## src/rtl/chess_pkg.sv

```systemverilog
// chess_pkg: piece codes, colours, start position and controller state encoding
// shared by the board/move controller.
package chess_pkg;

  localparam logic [2:0] NONE   = 3'd0;
  localparam logic [2:0] PAWN   = 3'd1;
  localparam logic [2:0] KNIGHT = 3'd2;
  localparam logic [2:0] BISHOP = 3'd3;
  localparam logic [2:0] ROOK   = 3'd4;
  localparam logic [2:0] QUEEN  = 3'd5;
  localparam logic [2:0] KING   = 3'd6;

  localparam logic COLOR_WHITE = 1'b0;
  localparam logic COLOR_BLACK = 1'b1;

  // Square i lives in bits [i*4+3:i*4]; each 32-bit group below is one row,
  // written with col 7 on the left. Row 7 (white back rank) is the MSB group.
  localparam logic [255:0] INIT_BOARD = {
    32'h4236_5324,   // row 7: white R N B Q K B N R
    32'h1111_1111,   // row 6: white pawns
    128'h0,          // rows 5..2: empty
    32'h9999_9999,   // row 1: black pawns
    32'hCABE_DBAC    // row 0: black R N B Q K B N R
  };

  typedef enum logic [1:0] {
    IDLE     = 2'd0,
    SELECTED = 2'd1,
    COMMIT   = 2'd2,
    OVER     = 2'd3
  } state_e;

  // Fetch the 4-bit nibble of one square.
  function automatic logic [3:0] sq_get(input logic [255:0] board, input logic [5:0] addr);
    return board[{addr, 2'b00} +: 4];
  endfunction

endpackage

```

## src/rtl/btn_edge_detect.sv

```systemverilog
// btn_edge_detect: registers the debounced button levels and flags rising edges.
// A level that is already high when the history is cleared reads as a fresh press.
module btn_edge_detect #(
  parameter int W = 5
) (
  input  logic         CLK,
  input  logic         RESET,
  input  logic [W-1:0] btn,
  output logic [W-1:0] press
);

  logic [W-1:0] btn_q;
  logic [W-1:0] btn_d;

  // History simply follows the inputs every clock.
  always_comb begin
    btn_d = btn;
  end

  // Button history register.
  always_ff @(posedge CLK or posedge RESET) begin
    if (RESET) btn_q <= '0;
    else       btn_q <= btn_d;
  end

  assign press = btn & ~btn_q;

endmodule

```

## src/rtl/board_move_ctrl.sv

```systemverilog
// board_move_ctrl: owns the board register, cursor and selection; turns button
// presses into moves that are committed only during vertical blanking.
// Optional build macro PROMOTION_EN: a pawn reaching the far rank is written as a queen.
//
// state    | meaning
// ---------+---------------------------------------------------------
// IDLE     | no selection; C selects an own piece under the cursor
// SELECTED | source held; C deselects, reselects, or picks a target
// COMMIT   | target latched; waits for VBLANK, then writes the move
// OVER     | a king was captured; frozen until RESET
module board_move_ctrl
  import chess_pkg::*;
#(
  parameter logic [5:0] CURSOR_INIT = 6'd52,
  parameter int         BTN_W       = 5
) (
  input  logic         CLK,
  input  logic         RESET,
  input  logic         BTN_C,
  input  logic         BTN_U,
  input  logic         BTN_D,
  input  logic         BTN_L,
  input  logic         BTN_R,
  input  logic         VBLANK,
  output logic [255:0] BOARD,
  output logic [5:0]   CURSOR_ADDR,
  output logic [5:0]   SELECT_ADDR,
  output logic         SELECT_EN,
  output logic         TURN,
  output logic         MOVE_DONE,
  output logic         GAME_OVER
);

  // Bit order: [0]=C (highest priority) .. [4]=R (lowest).
  logic [BTN_W-1:0] btn;
  logic [BTN_W-1:0] press;

  assign btn = {BTN_R, BTN_L, BTN_D, BTN_U, BTN_C};

  btn_edge_detect #(.W(BTN_W)) u_btn_edge (
    .CLK   (CLK),
    .RESET (RESET),
    .btn   (btn),
    .press (press)
  );

  state_e         state_q, state_d;
  logic [255:0]   board_q, board_d;
  logic [5:0]     cursor_q, cursor_d;
  logic [5:0]     sel_addr_q, sel_addr_d;
  logic           sel_en_q, sel_en_d;
  logic [5:0]     dst_q, dst_d;
  logic           turn_q, turn_d;
  logic           move_done_q, move_done_d;
  logic           game_over_q, game_over_d;

  logic [3:0]     cur_pc, src_pc, dst_pc, wr_pc;
  logic [2:0]     row, col;
  logic           cur_own;

  // Next-state, cursor, selection and board-write logic.
  always_comb begin
    state_d     = state_q;
    board_d     = board_q;
    cursor_d    = cursor_q;
    sel_addr_d  = sel_addr_q;
    sel_en_d    = sel_en_q;
    dst_d       = dst_q;
    turn_d      = turn_q;
    move_done_d = 1'b0;
    game_over_d = game_over_q;

    cur_pc  = sq_get(board_q, cursor_q);
    src_pc  = sq_get(board_q, sel_addr_q);
    dst_pc  = sq_get(board_q, dst_q);
    cur_own = (cur_pc[2:0] != NONE) && (cur_pc[3] == turn_q);
    row     = cursor_q[5:3];
    col     = cursor_q[2:0];

    wr_pc = src_pc;
`ifdef PROMOTION_EN
    if (src_pc[2:0] == PAWN &&
        ((src_pc[3] == COLOR_WHITE && dst_q[5:3] == 3'd0) ||
         (src_pc[3] == COLOR_BLACK && dst_q[5:3] == 3'd7)))
      wr_pc = {src_pc[3], QUEEN};
`endif

    case (state_q)
      IDLE, SELECTED: begin
        if (press[0]) begin
          if (state_q == IDLE) begin
            if (cur_own) begin
              sel_addr_d = cursor_q;
              sel_en_d   = 1'b1;
              state_d    = SELECTED;
            end
          end else if (cursor_q == sel_addr_q) begin
            sel_en_d = 1'b0;
            state_d  = IDLE;
          end else if (cur_own) begin
            sel_addr_d = cursor_q;
          end else begin
            dst_d   = cursor_q;
            state_d = COMMIT;
          end
        end else if (press[1]) begin
          cursor_d = {row - 3'd1, col};
        end else if (press[2]) begin
          cursor_d = {row + 3'd1, col};
        end else if (press[3]) begin
          cursor_d = {row, col - 3'd1};
        end else if (press[4]) begin
          cursor_d = {row, col + 3'd1};
        end
      end
      COMMIT: begin
        if (VBLANK) begin
          board_d[{dst_q, 2'b00} +: 4]      = wr_pc;
          board_d[{sel_addr_q, 2'b00} +: 4] = 4'b0000;
          sel_en_d    = 1'b0;
          turn_d      = ~turn_q;
          move_done_d = 1'b1;
          if (dst_pc[2:0] == KING) begin
            game_over_d = 1'b1;
            state_d     = OVER;
          end else begin
            state_d = IDLE;
          end
        end
      end
      OVER: begin
        state_d = OVER;
      end
      default: begin
        state_d = IDLE;
      end
    endcase
  end

  // State and datapath registers; reset restores the start position.
  always_ff @(posedge CLK or posedge RESET) begin
    if (RESET) begin
      state_q     <= IDLE;
      board_q     <= INIT_BOARD;
      cursor_q    <= CURSOR_INIT;
      sel_addr_q  <= 6'd0;
      sel_en_q    <= 1'b0;
      dst_q       <= 6'd0;
      turn_q      <= COLOR_WHITE;
      move_done_q <= 1'b0;
      game_over_q <= 1'b0;
    end else begin
      state_q     <= state_d;
      board_q     <= board_d;
      cursor_q    <= cursor_d;
      sel_addr_q  <= sel_addr_d;
      sel_en_q    <= sel_en_d;
      dst_q       <= dst_d;
      turn_q      <= turn_d;
      move_done_q <= move_done_d;
      game_over_q <= game_over_d;
    end
  end

  assign BOARD       = board_q;
  assign CURSOR_ADDR = cursor_q;
  assign SELECT_ADDR = sel_addr_q;
  assign SELECT_EN   = sel_en_q;
  assign TURN        = turn_q;
  assign MOVE_DONE   = move_done_q;
  assign GAME_OVER   = game_over_q;

endmodule

```

## config.mk

```make
export PLATFORM = ihp-sg13g2
export DESIGN_NAME = board_move_ctrl
export DESIGN_NICKNAME = d
export VERILOG_FILES = /design/src/rtl/chess_pkg.sv /design/src/rtl/btn_edge_detect.sv /design/src/rtl/board_move_ctrl.sv
export SDC_FILE = /design/constraint.sdc
export NUM_CORES = 1
export LEC_CHECK = 0
export BUFFER_PORTS_ARGS = -buffer_cell sg13g2_buf_2
export CAP_MARGIN = 10
export CORE_MARGIN = 22
export CORE_UTILIZATION = 30
export CTS_BUF_LIST = sg13g2_buf_4 sg13g2_buf_8
export CTS_CLUSTER_SIZE = 4
export DETAILED_ROUTE_END_ITERATION = 7
export MAX_ROUTING_LAYER = Metal4
export PLACE_DENSITY = 0.47
export SYNTH_ARGS = -nofsm -noshare
export SYNTH_HDL_FRONTEND = slang
export SYNTH_SLANG_ARGS = --single-unit
export TNS_END_PERCENT = 20
```

## constraint.sdc

```tcl
create_clock -name CLK -period 16.8 [get_ports CLK]
set_clock_uncertainty 0.2 [all_clocks]
set_input_delay 2.52 -clock CLK [delete_from_list [all_inputs] [get_ports CLK]]
set_output_delay 2.52 -clock CLK [all_outputs]
set_load 0.005 [all_outputs]
```

* Word-level counts from Yosys, hierarchy flattened
Cells that the tools add are included.
Word-level totals: register bits 285, output and inout bits 272, input port bits 8, memory bits (read-only) 0, bits in writable memories 0, latch bits 0, word-level logic and storage cells 85, memories 0
Cells by class: reduce and logical (&&, ||, !) cells 15, shift operators 7, bitwise logic cells 9, magnitude comparators 0, equality and inequality tests 12, add/sub/neg operators 6, mux-type cells 25, $mul 0, divide/modulo/power cells 0
Operator list (number):
- $bwmux W256 | 2
- $shift A4 B10 Y256 const A | 2
- $shiftx A256 B9 Y4 | 2
- $shiftx A256 B9 Y3 | 1
- $shiftx A4 B10 Y256 | 1
- $shiftx A4 B10 Y256 const A | 1
- $mux W6 | 5
- $neg A8 Y10 | 2
- $reduce_and A5 Y1 | 3
- $mux W2 | 7
- $reduce_and A3 Y1 | 3
- $mux W1 | 7
- $not A1 Y1 | 7
- $add A3 B1 Y3 const B | 2
- $eq A6 B6 Y1 | 1
- $mux W3 | 2
- $ne A2 B2 Y1 const B | 3
- $ne A3 B3 Y1 const B | 2
- $pmux W2 S3 | 1
- $reduce_bool A2 Y1 | 3
- $sub A3 B1 Y3 const B | 2
- $and A5 B5 Y5 | 1
- $not A5 Y5 | 1
- $eq A2 B2 Y1 const B | 2
- 11 further kinds | 11

* Longest topological paths before layout
Gate-level depths: netlist of the first run.
word-level depth 8, depth in mapped cells 13, gate-level depth less buffers 9

* Cells and area by module
A second synthesis of the first run with hierarchy kept.
Second synthesis, totals: cells, all modules 1919, area total of the unflattened synthesis 32484.0 um2
By module, submodules not included:
- board_move_ctrl | sequential area each 13716.9 um2, times used 1, cells each 1908, area an instance 32170.1 um2
- btn_edge_detect | sequential area each 244.9 um2, times used 1, cells each 11, area an instance 313.9 um2

* Worst setup path before layout of the first run
OpenSTA, ideal clock, no wires.
kind input to register, start input VBLANK, end register board_q[220], in the netlist BOARD[220], data required time 16.481 ns, setup slack 12.985 ns, stages 11, library setup time 0.119 ns, arrival 3.496 ns, path buffers 4, cell sequence nor2b_1 nand2_1 buf_4 inv_1 o21ai_1 buf_1 buf_4 nor3_1 buf_1 o21ai_1 a21o_1
On the way: cells in the longest elaborated chain, start to end 1
Ends and longest elaborated chain:
- from (decl) | RTL line board_move_ctrl.sv:24 | input logic VBLANK,
- $reduce_and A2 Y1 (no line)
- to (signal assigned) | RTL line board_move_ctrl.sv:154 | board_q <= board_d;
- to (decl) | RTL line board_move_ctrl.sv:48 | logic [255:0] board_q, board_d;
Every way passes these cells. A chain may end at the register's enable or synchronous reset.

* Worst setup path after layout of the first run
start register sel_addr_q[0], in the netlist SELECT_ADDR[0], end register board_q[76], in the netlist BOARD[76]
On the way: cells in the longest elaborated chain, start to end 4, elaborated cells between the ends (all ways) 7, classes of those cells add/sub: 1; shift: 4; mux: 2
Ends and longest elaborated chain:
- from (decl) | RTL line board_move_ctrl.sv:50 | logic [5:0] sel_addr_q, sel_addr_d;
- from (signal assigned) | RTL line board_move_ctrl.sv:156 | sel_addr_q <= sel_addr_d;
- $shiftx A256 B9 Y4 | RTL line chess_pkg.sv:35 | return board[{addr, 2'b00} +: 4];
- $shiftx A4 B10 Y256 | RTL line board_move_ctrl.sv:118 | board_d[{dst_q, 2'b00} +: 4] = wr_pc;
- $bwmux W256 | RTL line board_move_ctrl.sv:118
- $bwmux W256 * | RTL line board_move_ctrl.sv:119 | board_d[{sel_addr_q, 2'b00} +: 4] = 4'b0000;
Mark *: on every way between the ends. The rest lies on a longest branch, timed or not.

==> reports/qor.txt, run 1 <==
max_slew headroom -> 69.2%
worst hold path type -> reg -> reg
max-fanout violation count -> 1
initial core utilization -> 30.1%
Mean Syn Cell Area -> 17.1 sq um
WL final -> 119,000 microns
post-synthesis cell count -> 1,910
leakage power total -> 4.69 uW
clock period minus worst slack -> 4.48 ns
post-DR vias/cell -> 7.64
initial antenna violation count -> 1
worst hold stages -> 2
most used cell, CP -> buf_1
IO Count -> 280
RSZ-0062 raised after global routing -> no
count of unique library cells instantiated by Yosys -> 40
DR iter-0 viols -> 1,349
crit-path cells -> buf_1 > buf_1 > buf_1 > buf_1 > buf_1 > mux4_1 > mux4_1 > mux2_1 > o21ai_1 > nand2b_1 > buf_1 > buf_1 > buf_1 > o21ai_1
most common cell after layout, fill and taps aside -> dfrbpq_1
Total GRT Usage -> 15.1%
Max Cap Viol -> 0
Final WS setup -> 12.32 ns
Peak Freq -> 0.223 GHz
final setup vio count -> 0
fin. max-slew vios -> 0
Metal3 routed WL -> 57,200 microns
antenna-violating nets left -> 0
DR top layer -> Metal4
synthesized area -> 32,700 sq um
max incr delay on CP -> 0.41 ns
CP endpoint kind -> flip-flop
post-CTS sizing -> 0
Die Y -> 374 microns
CTS tree -> built
H-tree depth -> 4
Final nets -> 2,240
violated checks -> fanout limit
sequential area share after synthesis -> 42.8%
Fillers -> 7,145
Tapcells -> 0
Diodes inserted -> 0
clock buffer count from CTS -> 89
Metal4 wire length -> 6840 microns
status -> complete, but fails checks
Vias -> 17,100
clk sinks -> 285
Avg WL per Cell -> 53.3 microns
GP Congestion -> 0.715
vias in the first global route -> 17,000
R2R cell count -> 14
Setup Fix Bufs, Post-CTS -> 0
Final period util -> 26.6%
cell row count -> 87
CP startpoint kind -> flip-flop
clk slew on worst S/H paths -> 0.03 ns
core area -> 108,000 sq um
Clock Latency Late Sink -> 0.39 ns
Clock Tree Root -> buf_8
Layout area overhead -> 10.3%
share of cells above drive strength 1 -> 18.3%
most frequent cells in the layout -> dfrbpq_1, buf_2, nand2_1
YS warnings -> 1
Cell Pwr Density -> 73.8 nW/um^2
Req. time, crit path -> 16.85 ns
Max Fanout on Critical Path -> 8
Critical-path top delay cell -> buf_1
die footprint -> 140,000 sq um
grt ovf -> 0
flops & latches, synth -> 285
largest net degree at the start of global routing -> 17
Core Util, Final -> 33.2%
Final Hold Viols -> 0
Cells after DPL -> 2,141
CTS Buffer Depth -> 3
global-route wire length before repair -> 161,000 microns
CTS Hold Bufs -> 0
Non-Filler Instances -> 2,240
number of port buffers -> 279
worst slew pin tran -> 0.772 ns
WL Metal2 -> 55,300 microns
pre-CTS WS -> 12.18 ns
Net Count, Synth -> 1,918
Setup TNS Final -> 0 ns
Worst VDD drop -> 1.41 mV
DRC Markers -> 0
Arr. time, crit path -> 4.52 ns
drt pass-1 iters -> 5
main flop type after synthesis -> dfrbpq_1
chip width -> 374 microns
Worst Path Class, Setup -> reg -> reg
placed wire-length estimate -> 96,500 microns
-- stage by stage --
stage               power [uW]  cell area (sq um)  hold slack [ns]
global placement          1980              33700            0.103
CTS                       2630              36000            0.116
detailed placement        1980              33700            0.109
floorplan                 1790              32700           0.0728
finish                    2660              36000            0.119
global route              2740              36000            0.134
-- final timing paths --
| path | from | slack [ns] | end |
|---|---|---|---|
| worst max-delay path | SELECT_ADDR[0] | 12.32 | BOARD[76] |
| worst min-delay path | BOARD[155] | 0.12 | BOARD[155] |
| worst max register to register | SELECT_ADDR[0] | 12.32 | BOARD[76] |
| worst min register to register | BOARD[155] | 0.12 | BOARD[155] |
| max in group asynchronous | RESET | 12.63 | BOARD[158] |
| min in group asynchronous | RESET | 2.45 | BOARD[214] |
-- flip-flops by register name, indices dropped and copies added (netlist names), 2 cells and up --
signal and cells:
BOARD 256, u_btn_edge.btn_q 5, CURSOR_ADDR 6, state_q 2
SELECT_ADDR 6, dst_q 6
-- cells by family (layout without fill, tap and decap cells) --
logic type	Yosys count	count (layout)	share of synthesized area [%]
simple gates	698	698	19.0
compound gates	422	422	12.8
buf+inv	354	684	10.6
flops	285	285	42.8
xor+xnor	19	19	0.845
mux	132	132	13.9
-- layout make-up --
| type | count | area [sq um] | area share [%] |
|---|---|---|---|
| Sequential cell | 285 | 14000 | 38.7 |
| Timing Repair Buffer | 459 | 3840 | 10.7 |
| Clock buffer | 97 | 2290 | 6.35 |
| Multi-Input combinational cell | 1271 | 15200 | 42.3 |
| Inverter | 126 | 706 | 1.96 |
| Clock inverter | 2 | 12.7 | 0.0352 |
-- layer usage --
metal	vias up	track usage [%]
Metal1	7734	-
Metal2	8566	24.8
Metal3	803	18.8
Metal4	0	0.704
Metal5	-	-
-- critical path: cells and delay by family (launching register included) --
kind	cells	cell delay, ns
DFF	1	0.21
and+or+nand+nor	1	0.30
muxes	3	0.73
AOI/OAI and AO/OA	2	0.22
buffers and inverters	8	2.67
-- synth_stat cells (2+ instances only) --
| cell | n | area share (%) |
|---|---|---|
| dfrbpq_1 | 285 | 43 |
| nand2_1 | 236 | 5.2 |
| o21ai_1 | 214 | 5.9 |
| inv_1 | 119 | 2.0 |
| a22oi_1 | 118 | 3.9 |
| buf_1 | 108 | 2.4 |
| mux4_1 | 108 | 13 |
| nor2_1 | 98 | 2.2 |
| a21oi_1 | 58 | 1.6 |
| nor2b_1 | 56 | 1.6 |
| nor3_1 | 53 | 1.5 |
| buf_2 | 47 | 1.3 |
| buf_4 | 47 | 2.1 |
| nand3_1 | 37 | 1.0 |
| nand2b_1 | 34 | 0.94 |
| nand3b_1 | 33 | 1.3 |
| and2_1 | 28 | 0.78 |
| nand4_1 | 25 | 0.83 |
| nor4_1 | 25 | 0.83 |
| mux2_1 | 24 | 1.3 |
| a221oi_1 | 20 | 0.89 |
| xnor2_1 | 17 | 0.76 |
| buf_8 | 14 | 1.0 |
| or2_1 | 14 | 0.39 |
| and3_1 | 13 | 0.51 |
| a21o_1 | 12 | 0.47 |
| buf_16 | 12 | 1.7 |
| or4_1 | 12 | 0.53 |
| nor2_2 | 11 | 0.37 |
| nor3_2 | 6 | 0.30 |
| or3_1 | 6 | 0.23 |
| inv_2 | 5 | 0.11 |
| and4_1 | 3 | 0.13 |
| nor4_2 | 3 | 0.20 |
| inv_4 | 2 | 0.067 |
| nand2_2 | 2 | 0.067 |
| xor2_1 | 2 | 0.089 |
-- power by group --
part	switching [uW]	total, uW	internal [uW]
sequential	62.7	1030	968
combinational	540	970	429
clock	231	657	422
total	834	2660	1820
No activity file was read; power rests on OpenSTA's default activity.
==> run 2: changes to the inputs <==
--- a/config.mk
+++ b/config.mk
@@ -13,7 +13,7 @@
 export CTS_CLUSTER_SIZE = 4
 export DETAILED_ROUTE_END_ITERATION = 7
 export MAX_ROUTING_LAYER = Metal4
-export PLACE_DENSITY = 0.47
+export PLACE_DENSITY = 0.49
 export SYNTH_ARGS = -nofsm -noshare
 export SYNTH_HDL_FRONTEND = slang
 export SYNTH_SLANG_ARGS = --single-unit
==> constraint.sdc (replaced) <==
create_clock -name CLK -period 3.9 [get_ports CLK]
set_clock_uncertainty 0.2 [all_clocks]
set_input_delay 0.585 -clock CLK [delete_from_list [all_inputs] [get_ports CLK]]
set_output_delay 0.585 -clock CLK [all_outputs]
set_load 0.005 [all_outputs]
==> reports/qor.txt, run 2 (synthesis results as in run 1) <==
antenna-violating nets left -> 0 (unchanged)
Setup TNS Final -> 0 ns (unchanged)
R2R Setup Slk -> 0.51 ns (-11.81 ns)
CTS Buffer Depth -> 3 (unchanged)
Diodes inserted -> 0 (unchanged)
DRC Markers -> 0 (unchanged)
max incr delay on CP -> 0.53 ns (+0.12 ns)
cell row count -> 87 (unchanged)
Arr. time, crit path -> 3.45 ns (-1.07 ns)
Setup Fix Bufs, Post-CTS -> 0 (unchanged)
H-tree depth -> 4 (unchanged)
worst hold endpoint -> GAME_OVER
CTS Hold Bufs -> 0 (unchanged)
Clock power frac -> 24.7% (about the same)
Final nets -> 2,255 (+0.67%)
violated checks -> fanout limit
R2R cell count -> 10 (-4)
IO Count -> 280 (unchanged)
Critical-path top delay cell -> nand4_1
GP Congestion -> 0.728 (+1.8%)
final setup vio count -> 0 (unchanged)
Worst Path Class, Setup -> reg -> reg
DR top layer -> Metal4
clock buffer count from CTS -> 89 (unchanged)
vias in the first global route -> 17,200 (+1.3%)
Switching Power -> 3530 uW (+320%)
share of cells above drive strength 1 -> 19.0% (+0.72 points)
fin. max-slew vios -> 0 (unchanged)
storage element area -> 14,000 sq um (unchanged)
CP Launch Point -> CURSOR_ADDR[0]
FF-to-FF End -> SELECT_ADDR[0]
DR iter-0 viols -> 1,496 (+11%)
Fillers -> 7,111 (-0.48%)
Sw Ratio -> 31.0% (-0.36 points)
CP startpoint kind -> flip-flop
placed wire-length estimate -> 96,500 microns (about the same)
internal power -> 7850 uW (+330%)
clock period minus worst slack -> 3.39 ns (-1.09 ns)
WL final -> 119,000 microns (about the same)
Combinational Power Share -> 36.0% (-0.5 points)
Peak Freq -> 0.295 GHz (+32%)
Die Y -> 374 microns (unchanged)
Layout area overhead -> 10.8%
status -> complete, but fails checks
max FFs per register -> 256 (unchanged)
Final Hold Viols -> 0 (unchanged)
CTS tree -> built
most frequent cells in the layout -> buf_2, dfrbpq_1, nand2_1
worst hold path type -> reg -> reg
Max Fanout on Critical Path -> 8 (unchanged)
most common cell after layout, fill and taps aside -> buf_2
Vias -> 17,200 (+0.34%)
WP buf/inv -> 2 (-6)
grt ovf -> 0 (unchanged)
Clock Latency Late Sink -> 0.38 ns (about the same)
initial antenna violation count -> 0 (-1)
DP Area -> 33,900 sq um (+0.47%)
pre-CTS WS -> 0.676 ns (-11.51 ns)
Cell Pwr Density -> 314 nW/um^2 (+330%)
RSZ-0062 raised after global routing -> no
drt pass-1 iters -> 5 (unchanged)
clk slew on worst S/H paths -> 0.03 ns (about the same)
max-fanout violation count -> 1 (unchanged)
post-layout instance area -> 36,200 sq um (+0.44%)
clk sinks -> 285 (unchanged)
Total GRT Usage -> 15.1% (about the same)
Metal3 routed WL -> 57,200 microns (-0.11%)
Final WS setup -> 0.512 ns (-11.81 ns)
post-DR vias/cell -> 7.61 (-0.32%)
sequential group share of total power -> 39.2% (+0.4 points)
Final period util -> 86.9% (+60 points)
crit-path cells -> buf_1 > buf_1 > and2_1 > a221oi_1 > o21ai_1 > nand3_1 > a22oi_1 > xnor2_1 > nand4_1 > mux2_1
reg2reg start -> CURSOR_ADDR[0]
Worst VDD drop -> 6.26 mV (+340%)
largest net degree at the start of global routing -> 17 (unchanged)
core area -> 108,000 sq um (unchanged)
max_slew headroom -> 70.0% (+0.82 points)
Overall Power -> 11,400 uW (+330%)
number of port buffers -> 279 (unchanged)
CP endpoint kind -> flip-flop
Avg WL per Cell -> 53.0 microns (-0.64%)
die footprint -> 140,000 sq um (unchanged)
worst slew pin tran -> 0.752 ns (-0.0206 ns)
WL Metal2 -> 54,400 microns (-1.7%)
post-CTS sizing -> 0 (unchanged)
initial core utilization -> 30.1% (unchanged)
Metal4 wire length -> 7880 microns (+15%)
Max Cap Viol -> 0 (unchanged)
worst hold stages -> 1 (-1)
leakage power total -> 4.69 uW (-0.10%)
most used cell, CP -> buf_1
Top Family by Delay on Critical Path -> simple AND/OR/NAND/NOR gates
Clock Tree Root -> buf_8
min-delay src -> GAME_OVER
chip width -> 374 microns (unchanged)
multi-input logic area -> 15,200 sq um (unchanged)
global-route wire length before repair -> 162,000 microns (+0.54%)
Req. time, crit path -> 3.96 ns (-12.89 ns)
Tapcells -> 0 (unchanged)
## run 2: per-layer routing
| layer | global-route usage, % | vias to the layer above |
|---|---|---|
| Metal1 | - | 7765 |
| Metal2 | 24.7 | 8493 |
| Metal3 | 18.8 | 904 |
| Metal4 | 0.813 | 0 |
| Metal5 | - | - |
## run 2: through the flow
| stage | cells | hold slack [ns] | utilization (%) |
|---|---|---|---|
| floorplan | 1910 | 0.0728 | - |
| CTS | 2255 | 0.0623 | 33.4 |
| detailed placement | 2156 | 0.0844 | 31.3 |
| finish | 2255 | 0.0853 | 33.4 |
| global placement | 2156 | 0.0756 | 31.3 |
| global route | 2255 | 0.0339 | 33.4 |
## run 2: cell type report
class	instances	area share [%]
multi-input cells	1271	42.1
flip-flops and latches	285	38.6
repair buffers	474	11.0
clock buffers	97	6.32
inverters	126	1.96
clock inverters	2	0.0351
## run 2: how the worst max path moves through the flow
| stage | end | slack, ns | depth (start not counted) |
|---|---|---|---|
| after global routing | SELECT_ADDR[0] | 0.44 | 10 |
| after detailed placement | SELECT_ADDR[4] | 0.68 | 10 |
| final | SELECT_ADDR[0] | 0.51 | 10 |
| after floorplan | BOARD[0] | 0.48 | 1 |
| after CTS | SELECT_ADDR[0] | 0.66 | 10 |
| after global placement | SELECT_ADDR[0] | 0.62 | 10 |
## run 2: power groups by stage
stage / sequential, uW / clock, uW / combinational, uW
final: 4470 / 2820 / 4100
after global routing: 4490 / 2950 / 4270
after CTS: 4460 / 2810 / 4010
after detailed placement: 4480 / 0 / 3990
after global placement: 4490 / 0 / 3990
after floorplan: 4310 / 0 / 3350
## run 2: worst register-to-register path: stages (launching register included)
cell	delay, ns
dfrbpq_1	0.42
buf_1	0.33
buf_1	0.27
and2_1	0.28
a221oi_1	0.15
o21ai_1	0.13
nand3_1	0.17
a22oi_1	0.30
xnor2_1	0.25
nand4_1	0.53
mux2_1	0.24
==> run 3: changes to the inputs <==
--- a/config.mk
+++ b/config.mk
@@ -13,7 +13,7 @@
 export CTS_CLUSTER_SIZE = 4
 export DETAILED_ROUTE_END_ITERATION = 7
 export MAX_ROUTING_LAYER = Metal4
-export PLACE_DENSITY = 0.49
+export PLACE_DENSITY = 0.47
 export SYNTH_ARGS = -nofsm -noshare
 export SYNTH_HDL_FRONTEND = slang
 export SYNTH_SLANG_ARGS = --single-unit
==> constraint.sdc (replaced) <==
create_clock -name CLK -period 4.24 [get_ports CLK]
set_clock_uncertainty 0.2 [all_clocks]
set_input_delay 0.636 -clock CLK [delete_from_list [all_inputs] [get_ports CLK]]
set_output_delay 0.636 -clock CLK [all_outputs]
set_load 0.005 [all_outputs]
==> reports/qor.txt, run 3 (synthesis results as in run 1) <==
status -> complete, but fails checks
violated checks -> fanout limit
Critical-path top delay cell -> nor2_1
Worst Path Class, Setup -> reg -> reg
Max Cap Viol -> 0 (unchanged)
cell row count -> 87 (unchanged)
post-DR vias/cell -> 7.63 (+0.28%)
post-CTS sizing -> 0 (unchanged)
Combinational Power Share -> 36.2% (+0.2 points)
Cell Pwr Density -> 290 nW/um^2 (-7.7%)
Switching Power -> 3270 uW (-7.3%)
most common cell after layout, fill and taps aside -> buf_2
Setup Fix Bufs, Post-CTS -> 0 (unchanged)
worst slew pin tran -> 0.761 ns (+0.00913 ns)
Setup TNS Final -> 0 ns (unchanged)
Final Hold Viols -> 0 (unchanged)
Clock Tree Root -> buf_8
Total GRT Usage -> 15.3% (+0.17 points)
Max Fanout on Critical Path -> 8 (unchanged)
drt pass-1 iters -> 5 (unchanged)
Sw Ratio -> 31.2% (+0.16 points)
RSZ-0062 raised after global routing -> no
worst hold path type -> reg -> reg
global-route wire length before repair -> 163,000 microns (+0.63%)
max FFs per register -> 256 (unchanged)
WL final -> 121,000 microns (+1.2%)
max_slew headroom -> 69.7% (-0.36 points)
final setup vio count -> 0 (unchanged)
CP startpoint kind -> flip-flop
max-fanout violation count -> 1 (unchanged)
initial antenna violation count -> 0 (unchanged)
CTS tree -> built
Diodes inserted -> 0 (unchanged)
clock period minus worst slack -> 3.31 ns (-0.0736 ns)
fin. max-slew vios -> 0 (unchanged)
initial core utilization -> 30.1% (unchanged)
die footprint -> 140,000 sq um (unchanged)
Clock Latency Late Sink -> 0.38 ns (about the same)
Arr. time, crit path -> 3.35 ns (-0.10 ns)
Req. time, crit path -> 4.27 ns (+0.31 ns)
most used cell, CP -> buf_1
vias in the first global route -> 17,200 (-0.099%)
Layout area overhead -> 10.6%
WP buf/inv -> 4 (+2)
Final period util -> 78.2% (-8.7 points)
Peak Freq -> 0.302 GHz (+2.2%)
Clock power frac -> 24.8% (about the same)
H-tree depth -> 4 (unchanged)
largest net degree at the start of global routing -> 17 (unchanged)
sequential group share of total power -> 39.0% (-0.2 points)
clock buffer count from CTS -> 89 (unchanged)
Avg WL per Cell -> 53.7 microns (+1.4%)
CP endpoint kind -> flip-flop
CTS Hold Bufs -> 0 (unchanged)
internal power -> 7220 uW (-8.0%)
chip width -> 374 microns (unchanged)
grt ovf -> 0 (unchanged)
GP Congestion -> 0.714 (-2.0%)
core area -> 108,000 sq um (unchanged)
DRC Markers -> 0 (unchanged)
Top Family by Delay on Critical Path -> buffers and inverters
CTS Buffer Depth -> 3 (unchanged)
most frequent cells in the layout -> buf_2, dfrbpq_1, nand2_1
DR iter-0 viols -> 1,354 (-9.5%)
clk slew on worst S/H paths -> 0.03 ns (about the same)
antenna-violating nets left -> 0 (unchanged)
Die Y -> 374 microns (unchanged)
number of port buffers -> 279 (unchanged)
placed wire-length estimate -> 97,800 microns (+1.3%)
Vias -> 17,200 (+0.10%)
Final nets -> 2,251 (-0.18%)
Worst Hold Slack -> 0.0850 ns (-0.000363 ns)
share of cells above drive strength 1 -> 18.6% (-0.41 points)
clk sinks -> 285 (unchanged)
crit-path cells -> buf_1 > buf_1 > mux4_1 > mux4_1 > mux2_1 > nand2b_1 > o21ai_1 > buf_1 > nor2_1 > buf_1 > a22oi_1
max incr delay on CP -> 0.48 ns (-0.05 ns)
IO Count -> 280 (unchanged)
leakage power total -> 4.68 uW (-0.14%)
Worst VDD drop -> 6.46 mV (+3.3%)
Tapcells -> 0 (unchanged)
[run 3: cell count changes in the layout (fill, tap and decap cells not counted)]
cell   change
buf_1      +6
buf_2      -8
buf_4      -2
[run 3: path summary, 6_finish.rpt]
path                                start          to  slack, ns  depth (start not counted)
setup reg to reg           SELECT_ADDR[0]  BOARD[196]       0.93                         11
setup / recovery           SELECT_ADDR[0]  BOARD[196]       0.93                         11
max in group asynchronous           RESET   BOARD[53]       2.33                          6
hold reg to reg                 GAME_OVER   GAME_OVER       0.08                          1
min in group asynchronous           RESET   BOARD[93]       0.53                          3
hold / removal                  GAME_OVER   GAME_OVER       0.08                          1
[run 3: routing by layer]
metal	global-route usage, %	routed length [microns]
Metal5	-	0
Metal4	0.944	8030
Metal3	18.9	57500
Metal2	25.0	55400
[run 3: per-stage QoR]
stage               power [uW]  instances  setup WS [ns]  area [sq um]  utilization [%]
detailed placement        7830       2152           1.01         33800             31.2
finish                   10500       2251          0.925         36100             33.3
CTS                      10400       2251          0.995         36100             33.3
global route             10800       2251          0.804         36100             33.3
floorplan                 7050       1910          0.765         32700                -
global placement          7810       2152           1.12         33800             31.2
[run 3: power by group through the flow]
stage | registers (uW) | clock network, uW | logic [uW]
5_1_grt | 4120 | 2720 | 3970
3_5_place_dp | 4120 | 0 | 3710
2_1_floorplan | 3970 | 0 | 3080
3_3_place_gp | 4110 | 0 | 3700
4_1_cts | 4090 | 2600 | 3720
6_report | 4090 | 2600 | 3800
[run 3: final cells by class]
| type | count | area [sq um] |
|---|---|---|
| Multi-Input combinational cell | 1271 | 15200 |
| Timing Repair Buffer | 470 | 3940 |
| Inverter | 126 | 708 |
| Fill cell | 7155 | 72300 |
| Clock buffer | 97 | 2290 |
| Sequential cell | 285 | 14000 |
| Clock inverter | 2 | 12.7 |
